`src/rtl/lock_attempt_controller.sv`:
```
// Keypad lock controller: four-digit code entry, external compare, retry counting and timed lockout.
// Optional build macro LOCK_BACKDOOR_EN adds a fixed BACKDOOR_CODE that always grants in CHECK.
module lock_attempt_controller #(
  parameter int unsigned TICK_DIV    = 50000000,
  parameter int unsigned MAX_TRIES   = 3,
  parameter int unsigned LOCKOUT_SEC = 10
`ifdef LOCK_BACKDOOR_EN
  ,
  parameter logic [15:0] BACKDOOR_CODE = 16'hA5C3
`endif
) (
  input  logic        clk,
  input  logic        rst,
  input  logic        start,
  input  logic        ent,
  input  logic        clr,
  input  logic [3:0]  sw,
  input  logic        cmp_match,
  output logic [15:0] code,
  output logic        cmp_req,
  output logic [2:0]  digit_idx,
  output logic        busy,
  output logic        grant,
  output logic        deny,
  output logic [1:0]  fail_cnt,
  output logic        locked_out,
  output logic [7:0]  lockout_remain
);

  localparam int TICK_W = (TICK_DIV > 1) ? $clog2(TICK_DIV) : 1;

  typedef enum logic [1:0] {IDLE, ENTRY, CHECK, LOCKOUT} state_t;

  state_t              state, state_nxt;
  logic [TICK_W-1:0]   tick;
  logic                code_match;
  logic [1:0]          fail_next;
  logic                trip;
  logic                tick_wrap;

  function automatic logic [1:0] sat_inc(input logic [1:0] v);
    return (v == 2'd3) ? v : v + 2'd1;
  endfunction

  always_comb begin
    code_match = cmp_match;
`ifdef LOCK_BACKDOOR_EN
    if (code == BACKDOOR_CODE) code_match = 1'b1;
`endif
  end

  assign fail_next = sat_inc(fail_cnt);
  assign trip      = (fail_next == 2'(MAX_TRIES));
  assign tick_wrap = (tick == TICK_W'(TICK_DIV - 1));

  always_ff @(posedge clk) begin
    if (rst) state <= IDLE;
    else     state <= state_nxt;
  end

  always_comb begin
    state_nxt = state;
    case (state)
      IDLE:    if (start) state_nxt = ENTRY;
      ENTRY:   if (!clr && ent && digit_idx == 3'd3) state_nxt = CHECK;
      CHECK:   state_nxt = (!code_match && trip) ? LOCKOUT : IDLE;
      LOCKOUT: if (tick_wrap && lockout_remain == 8'd1) state_nxt = IDLE;
      default: state_nxt = IDLE;
    endcase
  end

  // Datapath registers: code assembly, pulses, retry counter and lockout timer
  always_ff @(posedge clk) begin
    if (rst) begin
      code           <= '0;
      digit_idx      <= '0;
      grant          <= 1'b0;
      deny           <= 1'b0;
      fail_cnt       <= '0;
      lockout_remain <= '0;
      tick           <= '0;
    end else begin
      grant <= 1'b0;
      deny  <= 1'b0;
      case (state)
        IDLE: begin
          if (start) begin
            code      <= '0;
            digit_idx <= '0;
          end
        end
        ENTRY: begin
          if (clr) begin
            code      <= '0;
            digit_idx <= '0;
          end else if (ent) begin
            case (digit_idx[1:0])
              2'd0:    code[15:12] <= sw;
              2'd1:    code[11:8]  <= sw;
              2'd2:    code[7:4]   <= sw;
              default: code[3:0]   <= sw;
            endcase
            digit_idx <= digit_idx + 3'd1;
          end
        end
        CHECK: begin
          if (code_match) begin
            grant    <= 1'b1;
            fail_cnt <= '0;
          end else begin
            deny     <= 1'b1;
            fail_cnt <= fail_next;
            if (trip) begin
              lockout_remain <= 8'(LOCKOUT_SEC);
              tick           <= '0;
            end
          end
        end
        LOCKOUT: begin
          if (tick_wrap) begin
            tick           <= '0;
            lockout_remain <= lockout_remain - 8'd1;
            if (lockout_remain == 8'd1) fail_cnt <= '0;
          end else begin
            tick <= tick + 1'b1;
          end
        end
        default: ;
      endcase
    end
  end

  // Status flags decode from the state register only
  always_comb begin
    busy       = (state == ENTRY) || (state == CHECK);
    cmp_req    = (state == CHECK);
    locked_out = (state == LOCKOUT);
  end

endmodule

```
`config.mk`:
```
export PLATFORM = asap7
export DESIGN_NAME = lock_attempt_controller
export DESIGN_NICKNAME = d
export VERILOG_FILES = /design/src/rtl/lock_attempt_controller.sv
export SDC_FILE = /design/constraint.sdc
export NUM_CORES = 1
export LEC_CHECK = 0
export BUFFER_PORTS_ARGS = -buffer_cell BUFx2_ASAP7_75t_R
export CELL_PAD_IN_SITES_DETAIL_PLACEMENT = 1
export CELL_PAD_IN_SITES_GLOBAL_PLACEMENT = 2
export CORE_MARGIN = 1
export CORE_UTILIZATION = 41
export CORNER = BC
export CTS_CLUSTER_DIAMETER = 25
export CTS_CLUSTER_SIZE = 16
export DETAILED_ROUTE_END_ITERATION = 8
export MAX_ROUTING_LAYER = M5
export PLACE_DENSITY = 0.92
export SETUP_SLACK_MARGIN = 20.0
export SLEW_MARGIN = 20
export SYNTH_ARGS = -nofsm -noshare
export SYNTH_HDL_FRONTEND = slang
export SYNTH_SLANG_ARGS = --single-unit
```
`constraint.sdc`:
```
# times in ps, capacitances in fF
create_clock -name clk -period 310 [get_ports clk]
set_input_delay 46.5 -clock clk [delete_from_list [all_inputs] [get_ports clk]]
set_output_delay 46.5 -clock clk [all_outputs]
set_load 1 [all_outputs]
```
`asap7_excerpts/config.mk`:
```
# From asap7/config.mk (excerpt)
# A value set with ?= is a default, which the design's own settings replace.
export DONT_USE_CELLS          = *x1p*_ASAP7* *xp*_ASAP7*
export DONT_USE_CELLS          += SDF* ICG*
export PLACE_DENSITY ?= 0.60
export MIN_ROUTING_LAYER       ?= M2
export MIN_CLK_ROUTING_LAYER   ?= M4
export MAX_ROUTING_LAYER       ?= M7
```
`asap7_excerpts/tech.lef`:
```
# From asap7/lef/asap7_tech_1x_201209.lef (excerpt)
LAYER M1
  TYPE ROUTING ;
  DIRECTION VERTICAL ;
  PITCH 0.036 ;
  WIDTH 0.018 ;
END M1
LAYER M2
  TYPE ROUTING ;
  DIRECTION HORIZONTAL ;
  WIDTH 0.018 ;
  PITCH 0.045 0.036 ;
END M2
LAYER M3
  TYPE ROUTING ;
  DIRECTION VERTICAL ;
  PITCH 0.036 ;
  WIDTH 0.018 ;
END M3
LAYER M4
  TYPE ROUTING ;
  DIRECTION HORIZONTAL ;
  PITCH 0.048 ;
  WIDTH 0.024 ;
END M4
LAYER M5
  TYPE ROUTING ;
  DIRECTION VERTICAL ;
  PITCH 0.048 ;
  WIDTH 0.024 ;
END M5
LAYER M6
  TYPE ROUTING ;
  DIRECTION HORIZONTAL ;
  PITCH 0.064 ;
  WIDTH 0.032 ;
END M6
LAYER M7
  TYPE ROUTING ;
  DIRECTION VERTICAL ;
  PITCH 0.064 ;
  WIDTH 0.032 ;
  TYPE ROUTING ;
  DIRECTION VERTICAL ;
END M7
# From asap7/lef/asap7sc7p5t_28_R_1x_220121a.lef (excerpt)
SITE asap7sc7p5t
  CLASS CORE ;
  SIZE 0.054 BY 0.270 ;
END asap7sc7p5t
```
`asap7_excerpts/setRC.tcl`:
```
# From asap7/setRC.tcl (excerpt)
# kohm/um and fF/um, for estimates until the routed wires are extracted.
set_layer_rc -layer M2 -resistance 4.62311E-02 -capacitance 1.84542E-01
set_layer_rc -layer M3 -resistance 3.63251E-02 -capacitance 1.53955E-01
set_layer_rc -layer M4 -resistance 2.03083E-02 -capacitance 1.89434E-01
set_layer_rc -layer M5 -resistance 1.93005E-02 -capacitance 1.71593E-01
set_layer_rc -layer M6 -resistance 1.18619E-02 -capacitance 1.76146E-01
set_layer_rc -layer M7 -resistance 1.25311E-02 -capacitance 1.47030E-01
set_wire_rc -signal -resistance 3.23151E-02 -capacitance 1.73323E-01
set_wire_rc -clock -resistance 5.13971E-02 -capacitance 1.44549E-01
```
`asap7_excerpts/cells.lib`:
```
/* Excerpt of the cell library that the flow read, with its values unchanged. Cells: for some kinds
   of gate, the type with the most total area after synthesis (run 1). Some cells of the worst setup
   path after layout (run 1) are included. Some of that path's arcs have their delay table, in full.
   Units and nominal conditions, the same in each file, are given once. Other cells, attributes and
   tables are omitted. */
/* asap7/lib/NLDM/asap7sc7p5t_INVBUF_RVT_FF_nldm_220122.lib.gz */
library (asap7sc7p5t_INVBUF_RVT_FF_nldm_211120) {
  delay_model : table_lookup;
  capacitive_load_unit (1,ff);
  leakage_power_unit : "1pW";
  time_unit : "1ps";
  voltage_unit : "1V";
  input_threshold_pct_fall : 50;
  input_threshold_pct_rise : 50;
  nom_temperature : 0;
  nom_voltage : 0.77;
  output_threshold_pct_fall : 50;
  output_threshold_pct_rise : 50;
  slew_lower_threshold_pct_fall : 10;
  slew_lower_threshold_pct_rise : 10;
  slew_upper_threshold_pct_fall : 90;
  slew_upper_threshold_pct_rise : 90;
  operating_conditions (PVT_0P77V_0C) {
    process : 1;
    temperature : 0;
    voltage : 0.77;
  }
  lu_table_template (delay_template_7x7_x1) {
    variable_1 : input_net_transition;
    variable_2 : total_output_net_capacitance;
  }
  cell (BUFx2_ASAP7_75t_R) {
    area : 0.0729;
    pin (Y) {
      direction : output;
      function : "A";
      max_capacitance : 92.16;
      timing () {
        related_pin : "A";
        timing_sense : positive_unate;
        timing_type : combinational;
        cell_fall (delay_template_7x7_x1) {
          index_1 ("5, 10, 20, 40, 80, 160, 320");
          index_2 ("1.44, 2.88, 5.76, 11.52, 23.04, 46.08, 92.16");
          values ( \
            "13.3951, 15.6055, 19.421, 26.363, 39.8217, 66.6058, 120.096", \
            "15.033, 17.2451, 21.0313, 27.9712, 41.4448, 68.2199, 121.71", \
            "18.1586, 20.3794, 24.1683, 31.066, 44.5322, 71.325, 124.821", \
            "22.9131, 25.2633, 29.1814, 36.1697, 49.6531, 76.4239, 129.922", \
            "29.5341, 32.0679, 36.0939, 43.2757, 56.7233, 83.4518, 136.725", \
            "38.7051, 41.5085, 45.8997, 53.2235, 66.7106, 93.3994, 146.873", \
            "51.8613, 55.0698, 59.9474, 67.7138, 81.4166, 108.192, 161.789" \
          );
        }
      }
    }
    pin (A) {
      direction : input;
      capacitance : 0.577042;
    }
  }
}
/* asap7/lib/NLDM/asap7sc7p5t_SIMPLE_RVT_FF_nldm_211120.lib.gz */
library (asap7sc7p5t_SIMPLE_RVT_FF_nldm_250407) {
  cell (NAND2x1_ASAP7_75t_R) {
    area : 0.08748;
    cell_leakage_power : 73.0228;
    leakage_power () {
      value : 73.0228;
    }
    pin (Y) {
      direction : output;
      function : "(!A) + (!B)";
      max_capacitance : 46.08;
    }
    pin (A) {
      direction : input;
      capacitance : 1.07898;
    }
    pin (B) {
      direction : input;
      capacitance : 1.08055;
    }
  }
  cell (OR3x1_ASAP7_75t_R) {
    area : 0.08748;
    cell_leakage_power : 72.8067;
    leakage_power () {
      value : 72.8067;
    }
    pin (Y) {
      direction : output;
      function : "(A) + (B) + (C)";
      max_capacitance : 46.08;
    }
    pin (A) {
      direction : input;
      capacitance : 0.653695;
    }
    pin (B) {
      direction : input;
      capacitance : 0.613187;
    }
    pin (C) {
      direction : input;
      capacitance : 0.646268;
    }
  }
}
/* asap7/lib/NLDM/asap7sc7p5t_SEQ_RVT_FF_nldm_220123.lib */
library (asap7sc7p5t_SEQ_RVT_FF_nldm_220123) {
  lu_table_template (delay_template_7x7) {
    variable_1 : input_net_transition;
    variable_2 : total_output_net_capacitance;
  }
  cell (DFFHQNx1_ASAP7_75t_R) {
    area : 0.2916;
    leakage_power () {
      value : 150.698;
    }
    pin (QN) {
      direction : output;
      function : "IQN";
      max_capacitance : 46.08;
      timing () {
        related_pin : "CLK";
        timing_sense : non_unate;
        timing_type : rising_edge;
        cell_rise (delay_template_7x7) {
          index_1 ("5, 10, 20, 40, 80, 160, 320");
          index_2 ("0.72, 1.44, 2.88, 5.76, 11.52, 23.04, 46.08");
          values ( \
            "33.7549, 37.0862, 42.5329, 51.6495, 67.6078, 98.0141, 158.312", \
            "35.3278, 38.6193, 44.0722, 53.2093, 69.1807, 99.5755, 159.863", \
            "37.8917, 41.225, 46.6707, 55.7888, 71.7458, 102.15, 162.447", \
            "41.5975, 44.9369, 50.3807, 59.4977, 75.4545, 105.863, 166.15", \
            "46.4214, 49.7606, 55.2055, 64.3239, 80.2705, 110.691, 170.977", \
            "52.6827, 56.0193, 61.4665, 70.5944, 86.5556, 116.977, 177.287", \
            "60.1412, 63.481, 68.9239, 78.0464, 94.0076, 124.42, 184.711" \
          );
        }
      }
    }
    pin (CLK) {
      direction : input;
      capacitance : 0.52201;
    }
    pin (D) {
      direction : input;
      capacitance : 0.62135;
    }
    ff (IQN,IQNN) {
      clocked_on : "CLK";
      next_state : "!D";
    }
  }
}
```
**Use of the excerpt's cells after synthesis (run 1)**

Instances and area:

| library cell | count | total area (um2) |
|---|---|---|
| DFFHQNx1 | 59 | 17.204 |
| OR3x1 | 40 | 3.499 |
| NAND2x1 | 39 | 3.412 |
| BUFx2 | 20 | 1.458 |
| types not in the excerpt (30) | 266 | 25.005 |
| total | 424 | 50.578 |

**Worst setup path after layout (run 1), arc by arc**

With extracted wires. A load is pins plus wire; the timer also models wire resistance, so a delay can differ from the table's value at that load.

- Path kind: register -> output
- Launch clock arrival: 44.4 ps

Arc by arc:

| library cell | arc | transitions | input wire delay (ps) | input slew (ps) | fanout | load (fF) | arc delay (ps) | output arrival (ps) |
|---|---|---|---|---|---|---|---|---|
| DFFHQNx1 | CLK->QN | rise->rise | 0.0 | 13.8 | 6 | 4.99 | 51.5 | 95.9 |
| OR2x2 | A->Y | rise->rise | 0.1 | 39.2 | 16 | 15.57 | 40.5 | 136.5 |
| INVx1 | A->Y | rise->fall | 2.8 | 54.2 | 17 | 15.04 | 52.3 | 191.6 |
| BUFx2 | A->Y | fall->fall | 0.4 | 85.5 | 1 | 1.13 | 29.6 | 221.6 |

- Arrival: 221.7 ps
- Data required time: 263.5 ps
- Slack: 41.8 ps

==> impl_results.md, run 1 <==
* Final nets at 468
* Hold Path Class: input port to flop
* Tightest Pin Transition at approximately 110 ps
* Shortest period the worst path allows at between 200 and 300 ps
* Main area contributors after synthesis: DFFHQNx1 34%, OR3x1 6.9%, NAND2x1 6.7%, AOI21x1 5.5%, INVx1 4.8%
* Slew headroom at 66.14%
* Synth Register Bits at 59
* Critical path launch point type: flop
* Clk_skew at between 3 and 4 ps
* Area share of the largest cell type after synthesis at between 30% and 40%
* Setup_tns at 0 ps
* Worst setup margin at 41.77 ps
* Result of the run: completed
* Worst VDD drop at 4.221 mV
* Netlist cell types at 34
* Die height at 13.11 um
* Crit path DAT at 222 ps
* # diodes at 0
* Clock Path Buffers at 2
* Number of detailed-route iterations in the first pass at 4
* Top Ports at 44
* Crit-path slowest cell: INVx1
* GR Overflow Total at 0
* # hold bufs at CTS at 0
* Post-synth ARST share at 0%
* WL/cell at 1.993 um
* CTS tree: done
* Cell Count, Final, Fillers Out at 542
* Filler Cell Count at roughly 830
* Largest net degree at the start of global routing at 24
* Max Cap Viol at 0
* Num CTS Buffers at 9
* Power, Total at 602.8 uW
* Final Slew Violations at 0
* DP Cell Count at roughly 530
* Sequential share of the synthesized area at between 30% and 40%
* First-pass GRT wire length at 1762 um
* Area delta synth->final at 11.42%
* Resized Gates After CTS at 0
* CORE AREA at approximately 120 um^2
* Leakage at 34.89 nW
* Crit path max-delay family: buffers and inverters
* Synth cell count leaders: 59 x DFFHQNx1, 56 x INVx1, 40 x OR3x1
* Warning count from the yosys run at 1
* Syn nets at 434
* Final wirelength at around 1100 um
* Dpl ws at 59.63 ps
* Worst Path Required at 264 ps
* Final setup viols at 0
* CP Cell Sequence: OR2x2, INVx1, BUFx2
* Placed wire-length estimate at 797.5 um
* Post-Syn Area at about 51 um^2
* Ys flop type: DFFHQNx1
* Top-count cell post-synth: DFFHQNx1
* Crit Path Category: flop to output port
* Hold WS at 14.62 ps
* CP bufs+invs at 2
* Total GRT Usage at 10.46%
* Fraction of layout cells with a size suffix above 1 at 27.06%
* Fin crit share at around 87%
* Rows at 40
* CTS HTree Levels at 3
* Vias in the first global route at about 3800
* Via density at slightly above 7
* Cell type with the largest total area after synthesis: DFFHQNx1
* IO Port Bufs at 43
* Routability Congestion at 0.5541
* Syn avg cell area at 0.1193 um^2
* Postcts setup bufs at 0
* DR DRC count at 0
* Crit Path Max Fanout at 17
* Post-Synthesis Cells at 424
* Vias after detailed routing at 3881
* CTS Root Cell: BUFx4
* Crit path largest cell delay at between 50 and 60 ps
* Clk slew on worst S/H paths at around 14 ps
* Clock Latency Late Sink at 46 ps
* Crit. End Element: output port
* Pwr dens at 10700 nW/um^2
* CTS sink cnt at between 50 and 60
* Fin. Hold Viols at 0
* Initial DRC count at 87
* Full die area at 171.8 um^2
* RSZ-0062 raised after global routing: false
* Chip Width at roughly 13 um
* Fmax at about 3700 MHz
* Detail Route Antenna Nets at 0
* Starting density of the core at 42.30%
## path summary, 6_finish.rpt
path,slack [ps],startpoint,endpoint,cells after the start
max,42,state[1],locked_out,3
min,15,cmp_match,grant,2
max reg2reg,64,tick[0],lockout_remain[3],5
min reg2reg,38,lockout_remain[7],lockout_remain[7],1
## where the power goes
group          internal [mW]  switching (mW)
registers              0.292         0.00310
logic                 0.0220          0.0336
clock network          0.150           0.103
total                  0.463           0.139
## placed cells by master, fill, tap and decap left out, drive strengths merged, types with 2 or more instances in the layout
cell type and count:
AND3 23, AOI21 24, OA21 10, NOR2 18, XOR2 2, NOR3 3
AND4 5, OR4 22, OAI21 8, AO32 2, AND2 23, AO21 18
OR5 4, AOI211 7, AND5 4, DFFHQN 59, OR3 40, NAND3 2
NAND2 39, AO221 3, BUF 63, OR2 10, OA211 10, INV 56
AO33 2
## flip-flops by register name (all words and copies together), names as in the netlist
register / flops
state: 2
grant: 1
code: 16
tick: 26
lockout_remain: 8
fail_cnt: 2
deny: 1
digit_idx: 3
## routing by layer
layer,vias up,track usage (%),routed length [um]
M1,1534,-,-
M2,2149,17.51,429
M3,156,16.37,546
M4,42,2.298,69
M5,0,2.960,36
M6,0,-,0
M7,-,-,0
## stage by stage
step | utilization, % | cell area, um^2
after floorplan | - | 50.58
after global placement | 45.56 | 54.47
after detailed placement | 45.56 | 54.47
after CTS | 47.13 | 56.35
after global routing | 47.13 | 56.35
final | 47.13 | 56.35
## final cells by class
| class | count | area, um^2 | share of cell area, % |
|---|---|---|---|
| Clock buffer | 15 | 1.881 | 3.338 |
| Inverter | 56 | 2.449 | 4.347 |
| Multi-Input combinational cell | 284 | 28.91 | 51.31 |
| Sequential cell | 59 | 17.20 | 30.53 |
| Tap cell | 80 | 2.333 | 4.140 |
| Timing Repair Buffer | 48 | 3.572 | 6.339 |
## cells by family (layout without fill, tap and decap cells)
logic type             after synthesis  count (layout)  share of synthesized area [%]
AND/OR/NAND/NOR                    193             193                          35.46
AO/OA/AOI/OAI                       88              88                          20.76
buffers and inverters               81             119                          8.821
flip-flops                          59              59                          34.02
XOR/XNOR                             3               3                         0.9513
Note: power is estimated with default switching activity, not from simulation.
==> run 2: changes to the inputs <==
--- a/config.mk
+++ b/config.mk
@@ -16,6 +16,7 @@
 export DETAILED_ROUTE_END_ITERATION = 8
 export MAX_ROUTING_LAYER = M5
 export PLACE_DENSITY = 0.92
+export RECOVER_POWER = 25
 export SETUP_SLACK_MARGIN = 20.0
 export SLEW_MARGIN = 20
 export SYNTH_ARGS = -nofsm -noshare
==> run 2 against run 1 <==
Combinational power is essentially flat. Wire length is the same. Flip-flop and latch count is the same. Core utilization is essentially flat. Global-route usage is the same. Clock skew is essentially flat. Sequential share of layout area is essentially flat. First-iteration DRC count is the same. Final area is essentially flat. Total power is essentially flat. Maximum frequency is essentially flat.
==> impl_results.md, run 2 (synthesis gave the netlist of run 1 again) <==
* Worst VDD drop at 4.219 mV (about the same)
* Total GRT Usage at 10.46% (unchanged)
* Routability Congestion at 0.5541 (unchanged)
* Crit Path Category: flop to output port
* Postcts setup bufs at 0 (unchanged)
* Dpl ws at 59.63 ps (unchanged)
* Worst Path Required at 264 ps (about the same)
* Via density at 7.162 (about the same)
* Worst Setup EP: locked_out
* Critical path launch point type: flop
* Worst reg2reg path startpoint: tick[0]
* Tightest Pin Transition at 108.3 ps (unchanged)
* Crit. End Element: output port
* Starting density of the core at 42.30% (unchanged)
* CTS tree: done
* Placed wire-length estimate at 797.5 um (unchanged)
* Final wirelength at 1080 um (unchanged)
* Slew headroom at 66.14% (unchanged)
* Rows at 40 (unchanged)
* # hold bufs at CTS at 0 (unchanged)
* Clk_skew at 3.294 ps (-0.02548 ps)
* Resized Gates After CTS at 0 (unchanged)
* Fin crit share at 86.54% (about the same)
* # diodes at 0 (unchanged)
* CP startpoint: state[1]
* CORE AREA at 119.6 um^2 (unchanged)
* Result of the run: completed
* RSZ-0062 raised after global routing: false
* Number of detailed-route iterations in the first pass at 4 (unchanged)
* Top reg by flops: tick
* Leakage at 34.86 nW (about the same)
* Setup_tns at 0 ps (unchanged)
* Most frequent cells in the layout: 59 x DFFHQNx1, 56 x INVx1, 46 x BUFx2
* Full die area at 171.8 um^2 (unchanged)
* Worst setup margin at 41.73 ps (-0.03470 ps)
* Reg2Reg Depth at 5 (unchanged)
* Most common cell after layout, fill and taps aside: DFFHQNx1
* Clock Latency Late Sink at 46 ps (about the same)
* CTS HTree Levels at 3 (unchanged)
* First-pass GRT wire length at 1762 um (unchanged)
* Detail Route Antenna Nets at 0 (unchanged)
* Largest net degree at the start of global routing at 24 (unchanged)
* R2r setup slk at 64 ps (about the same)
* Hold Path Class: input port to flop
* IO Port Bufs at 43 (unchanged)
* Vias after detailed routing at 3882 (+0.026%)
* GR Overflow Total at 0 (unchanged)
* Crit path DAT at 222 ps (about the same)
* Die height at 13.11 um (unchanged)
* WL/cell at 1.993 um (unchanged)
* Largest registers: tick (26), code (16), lockout_remain (8)
* Final setup viols at 0 (unchanged)
* Initial DRC count at 87 (unchanged)
* CTS Root Cell: BUFx4
* Final nets at 468 (unchanged)
* Area delta synth->final at 11.39% (about the same)
* Shortest period the worst path allows at 268.3 ps (+0.03470 ps)
* Num CTS Buffers at 9 (unchanged)
* Pwr dens at 10700 nW/um^2 (about the same)
* CTS sink cnt at 59 (unchanged)
* Clk slew on worst S/H paths at 14 ps (about the same)
* Reg2reg end: lockout_remain[3]
* Fraction of layout cells with a size suffix above 1 at 27.06% (unchanged)
* Crit Path Max Fanout at 17 (unchanged)
* Vias in the first global route at 3835 (unchanged)
* Fmax at 3728 MHz (about the same)
* Chip Width at 13.11 um (unchanged)
* DR DRC count at 0 (unchanged)
* Fin. Hold Viols at 0 (unchanged)
* Final Slew Violations at 0 (unchanged)
* Clock Path Buffers at 2 (unchanged)
* Top Ports at 44 (unchanged)
* Max reg flops at 26 (unchanged)
* Max Cap Viol at 0 (unchanged)
run 2: layer usage:
| layer | wire (um) | vias to the layer above | track usage, % |
|---|---|---|---|
| M4 | 69 | 42 | 2.298 |
| M7 | 0 | - | - |
| M2 | 428 | 2150 | 17.51 |
| M3 | 545 | 156 | 16.37 |
| M5 | 36 | 0 | 2.960 |
| M6 | 0 | 0 | - |
| M1 | - | 1534 | - |
run 2: area by class of cell:
| cell class | count | area (um^2) |
|---|---|---|
| inverters | 56 | 2.449 |
| flip-flops and latches | 59 | 17.20 |
| multi-input cells | 284 | 28.91 |
| repair buffers | 48 | 3.558 |
| clock buffers | 15 | 1.881 |
| fillers | 830 | 63.22 |
| well taps | 80 | 2.333 |
run 2: how the worst min path moves through the flow:
stage | endpoint | cells past startpoint | startpoint | slack (ps)
final | grant | 2 | cmp_match | 15
after global routing | grant | 2 | cmp_match | 12
after CTS | grant | 2 | cmp_match | 13
after detailed placement | lockout_remain[7] | 1 | lockout_remain[7] | 38
after global placement | lockout_remain[7] | 1 | lockout_remain[7] | 38
after floorplan | lockout_remain[7] | 1 | lockout_remain[7] | 36
run 2: per-stage QoR:
step                      power, mW  instance area, um^2  hold WS, ps  utilization (%)  cells
after CTS                    0.6078                56.35        13.09            47.13    542
final                        0.6027                56.34        14.57            47.12    542
after floorplan              0.3490                50.58        35.88                -    424
after global placement       0.3601                54.47        37.54            45.56    527
after detailed placement     0.3606                54.47        37.66            45.56    527
after global routing         0.6183                56.34        11.52            47.12    542
run 2: power by group:
group / internal, mW / switching, mW / leakage [nW]
sequential: 0.292 / 0.00308 / 9.72
combinational: 0.0218 / 0.0336 / 23.6
clock: 0.150 / 0.103 / 1.54
total: 0.463 / 0.140 / 34.9
run 2: critical path, stage by stage (launching register included):
cell and delay (ps):
DFFHQNx1 52, OR2x2 41, INVx1 52, BUFx2 30
==> run 3: changes to the inputs <==
==> constraint.sdc (replaced) <==
# times in ps, capacitances in fF
create_clock -name clk -period 310 [get_ports clk]
set_input_delay 15.5 -clock clk [delete_from_list [all_inputs] [get_ports clk]]
set_output_delay 15.5 -clock clk [all_outputs]
set_load 1 [all_outputs]
==> run 3 against run 2 <==
Worst hold slack worse by 11 ps. Critical path type is now flop to flop. Maximum frequency is 7.6% higher. Flip-flop and latch count stayed put. Final cell count is 0.55% higher.
==> impl_results.md, run 3 (synthesis gave the netlist of run 1 again) <==
* Top reg by flops: tick
* Result of the run: completed
* Area delta synth->final at 12.54%
* Final nets at 470 (+0.43%)
* WL/cell at 2.035 um (+2.1%)
* Hold Path Origin: sw[1]
* Via density at 7.050 (-1.6%)
* Num CTS Buffers at 9 (unchanged)
* Initial DRC count at 66 (-24%)
* Fmax at 4012 MHz (+7.6%)
* Hold Path Depth at 4 (+2)
* Max reg flops at 26 (unchanged)
* Top sig layer: M5
* Clk slew on worst S/H paths at 16 ps (+2 ps)
* Final setup viols at 0 (unchanged)
* Critical path launch point type: flop
* M4 routed WL at 64 um (-7.2%)
* DR DRC count at 0 (unchanged)
* CTS tree: done
* IO Port Bufs at 43 (unchanged)
* Clock Latency Late Sink at 46 ps (about the same)
* Worst Path Required at 354 ps (+91 ps)
* Largest registers: tick (26), code (16), lockout_remain (8)
* Vias after detailed routing at 3842 (-1.0%)
* Number of detailed-route iterations in the first pass at 4 (unchanged)
* Final Slew Violations at 0 (unchanged)
* Max Cap Viol at 0 (unchanged)
* Hold endpoint: code[5]
* Placed Instance Area at 54.38 um^2 (-0.16%)
* R2r setup slk at 61 ps (-3 ps)
* Detail Route Antenna Nets at 0 (unchanged)
* M3 WL at 555 um (+1.8%)
* CTS Root Cell: BUFx4
* Worst VDD drop at 4.968 mV (+18%)
* CORE AREA at 119.6 um^2 (unchanged)
* Largest net degree at the start of global routing at 25 (+4.2%)
* Leakage at 35.50 nW (+1.8%)
* Crit Path Category: flop to flop
* CTS sink cnt at 59 (unchanged)
* Total GRT Usage at 10.55% (+0.090 points)
* Full die area at 171.8 um^2 (unchanged)
* Fin. Hold Viols at 0 (unchanged)
* Setup_tns at 0 ps (unchanged)
* Top Ports at 44 (unchanged)
* Shortest period the worst path allows at 249.2 ps (-19.03 ps)
* Routability Congestion at 0.5611 (+1.3%)
* Crit path DAT at 293 ps (+72 ps)
* Hold Path Class: input port to flop
* Worst reg2reg path startpoint: tick[0]
* Most frequent cells in the layout: 59 x DFFHQNx1, 56 x INVx1, 47 x BUFx2
* Fin crit share at 80.40% (-6.1 points)
* Placed wire-length estimate at 817.4 um (+2.5%)
* Vias in the first global route at 3821 (-0.37%)
* RSZ-0062 raised after global routing: false
* CTS HTree Levels at 3 (unchanged)
* Post-route cell area at 56.92 um^2 (+1.0%)
* Reg2Reg Depth at 5 (unchanged)
* # diodes at 0 (unchanged)
* M2 Wirelength at 453 um (+5.8%)
* Most common cell after layout, fill and taps aside: DFFHQNx1
* Chip Width at 13.11 um (unchanged)
* Clock Path Buffers at 2 (unchanged)
* Starting density of the core at 42.30% (unchanged)
* Resized Gates After CTS at 0 (unchanged)
* Reg2reg end: tick[23]
* GR Overflow Total at 0 (unchanged)
* Die height at 13.11 um (unchanged)
* Clk_skew at 2.770 ps (-0.5235 ps)
* Slew headroom at 59.62% (-6.5 points)
* First-pass GRT wire length at 1778 um (+0.91%)
* Rows at 40 (unchanged)
* Fraction of layout cells with a size suffix above 1 at 27.53% (+0.47 points)
* Crit Path Max Fanout at 12 (-5)
* Final wirelength at 1109 um (+2.7%)
* Pwr dens at 11450 nW/um^2 (+7.0%)
* Tightest Pin Transition at 129.2 ps (+20.89 ps)
* Crit. End Element: flop
-- run 3: cell count changes in the layout (fill, tap and decap cells not counted) --
cell    previous run  this run
BUFx2             46        47
BUFx24             0         1
INVx3              0         1
-- run 3: critical path, stage by stage (launching register included) --
cell	delay [ps]
DFFHQNx1	52
OR4x1	57
OR2x2	32
OR4x1	47
AND2x2	28
AO33x2	28
-- run 3: how the worst max path moves through the flow --
stage | start | to | slack (ps) | cells past startpoint
floorplan | tick[0] | tick[22] | 95 | 6
global placement | tick[0] | lockout_remain[3] | 61 | 5
detailed placement | tick[0] | lockout_remain[3] | 57 | 5
CTS | tick[0] | tick[23] | 63 | 5
global route | tick[0] | tick[23] | 50 | 5
finish | tick[0] | tick[23] | 61 | 5
-- run 3: stage by stage --
stage          instances  hold WS (ps)  total power [mW]  utilization [%]  worst slack, ps
2_1_floorplan        424         14.96            0.3490                -            94.61
3_3_place_gp         526         31.59            0.3594            45.49            61.12
3_5_place_dp         526         31.63            0.3598            45.49            57.02
4_1_cts              545         3.751            0.6547            47.61            62.67
5_1_grt              545         3.808            0.6667            47.61            50.25
6_report             545         3.941            0.6515            47.61            60.76
-- run 3: area by class of cell --
| type | instances | area, um^2 |
|---|---|---|
| inverter | 56 | 2.449 |
| timing repair buffer | 50 | 3.703 |
| sequential | 59 | 17.20 |
| clock inverter | 1 | 0.07290 |
| fill | 859 | 62.64 |
| clock buffer | 15 | 2.245 |
| tap | 80 | 2.333 |
| multi-input combinational | 284 | 28.91 |
-- run 3: routing by layer --
metal  global-route usage (%)  vias up
M1                          -     1539
M2                      17.73     2109
M3                      16.79      148
M4                      2.322       46
M5                      2.544        0
M6                          -        0
M7                          -        -
-- run 3: power breakdown --
group	internal (mW)	switching [mW]	total (mW)
Sequential	0.291	0.00331	0.295
Clock	0.190	0.112	0.301
Combinational	0.0219	0.0334	0.0553
Total	0.503	0.148	0.652
-- run 3: timing repair --
item,in CTS,in global routing
hold endpoints to repair,6,0
setup endpoints to repair,0,0
setup buffers,0,0
hold buffers,3,0
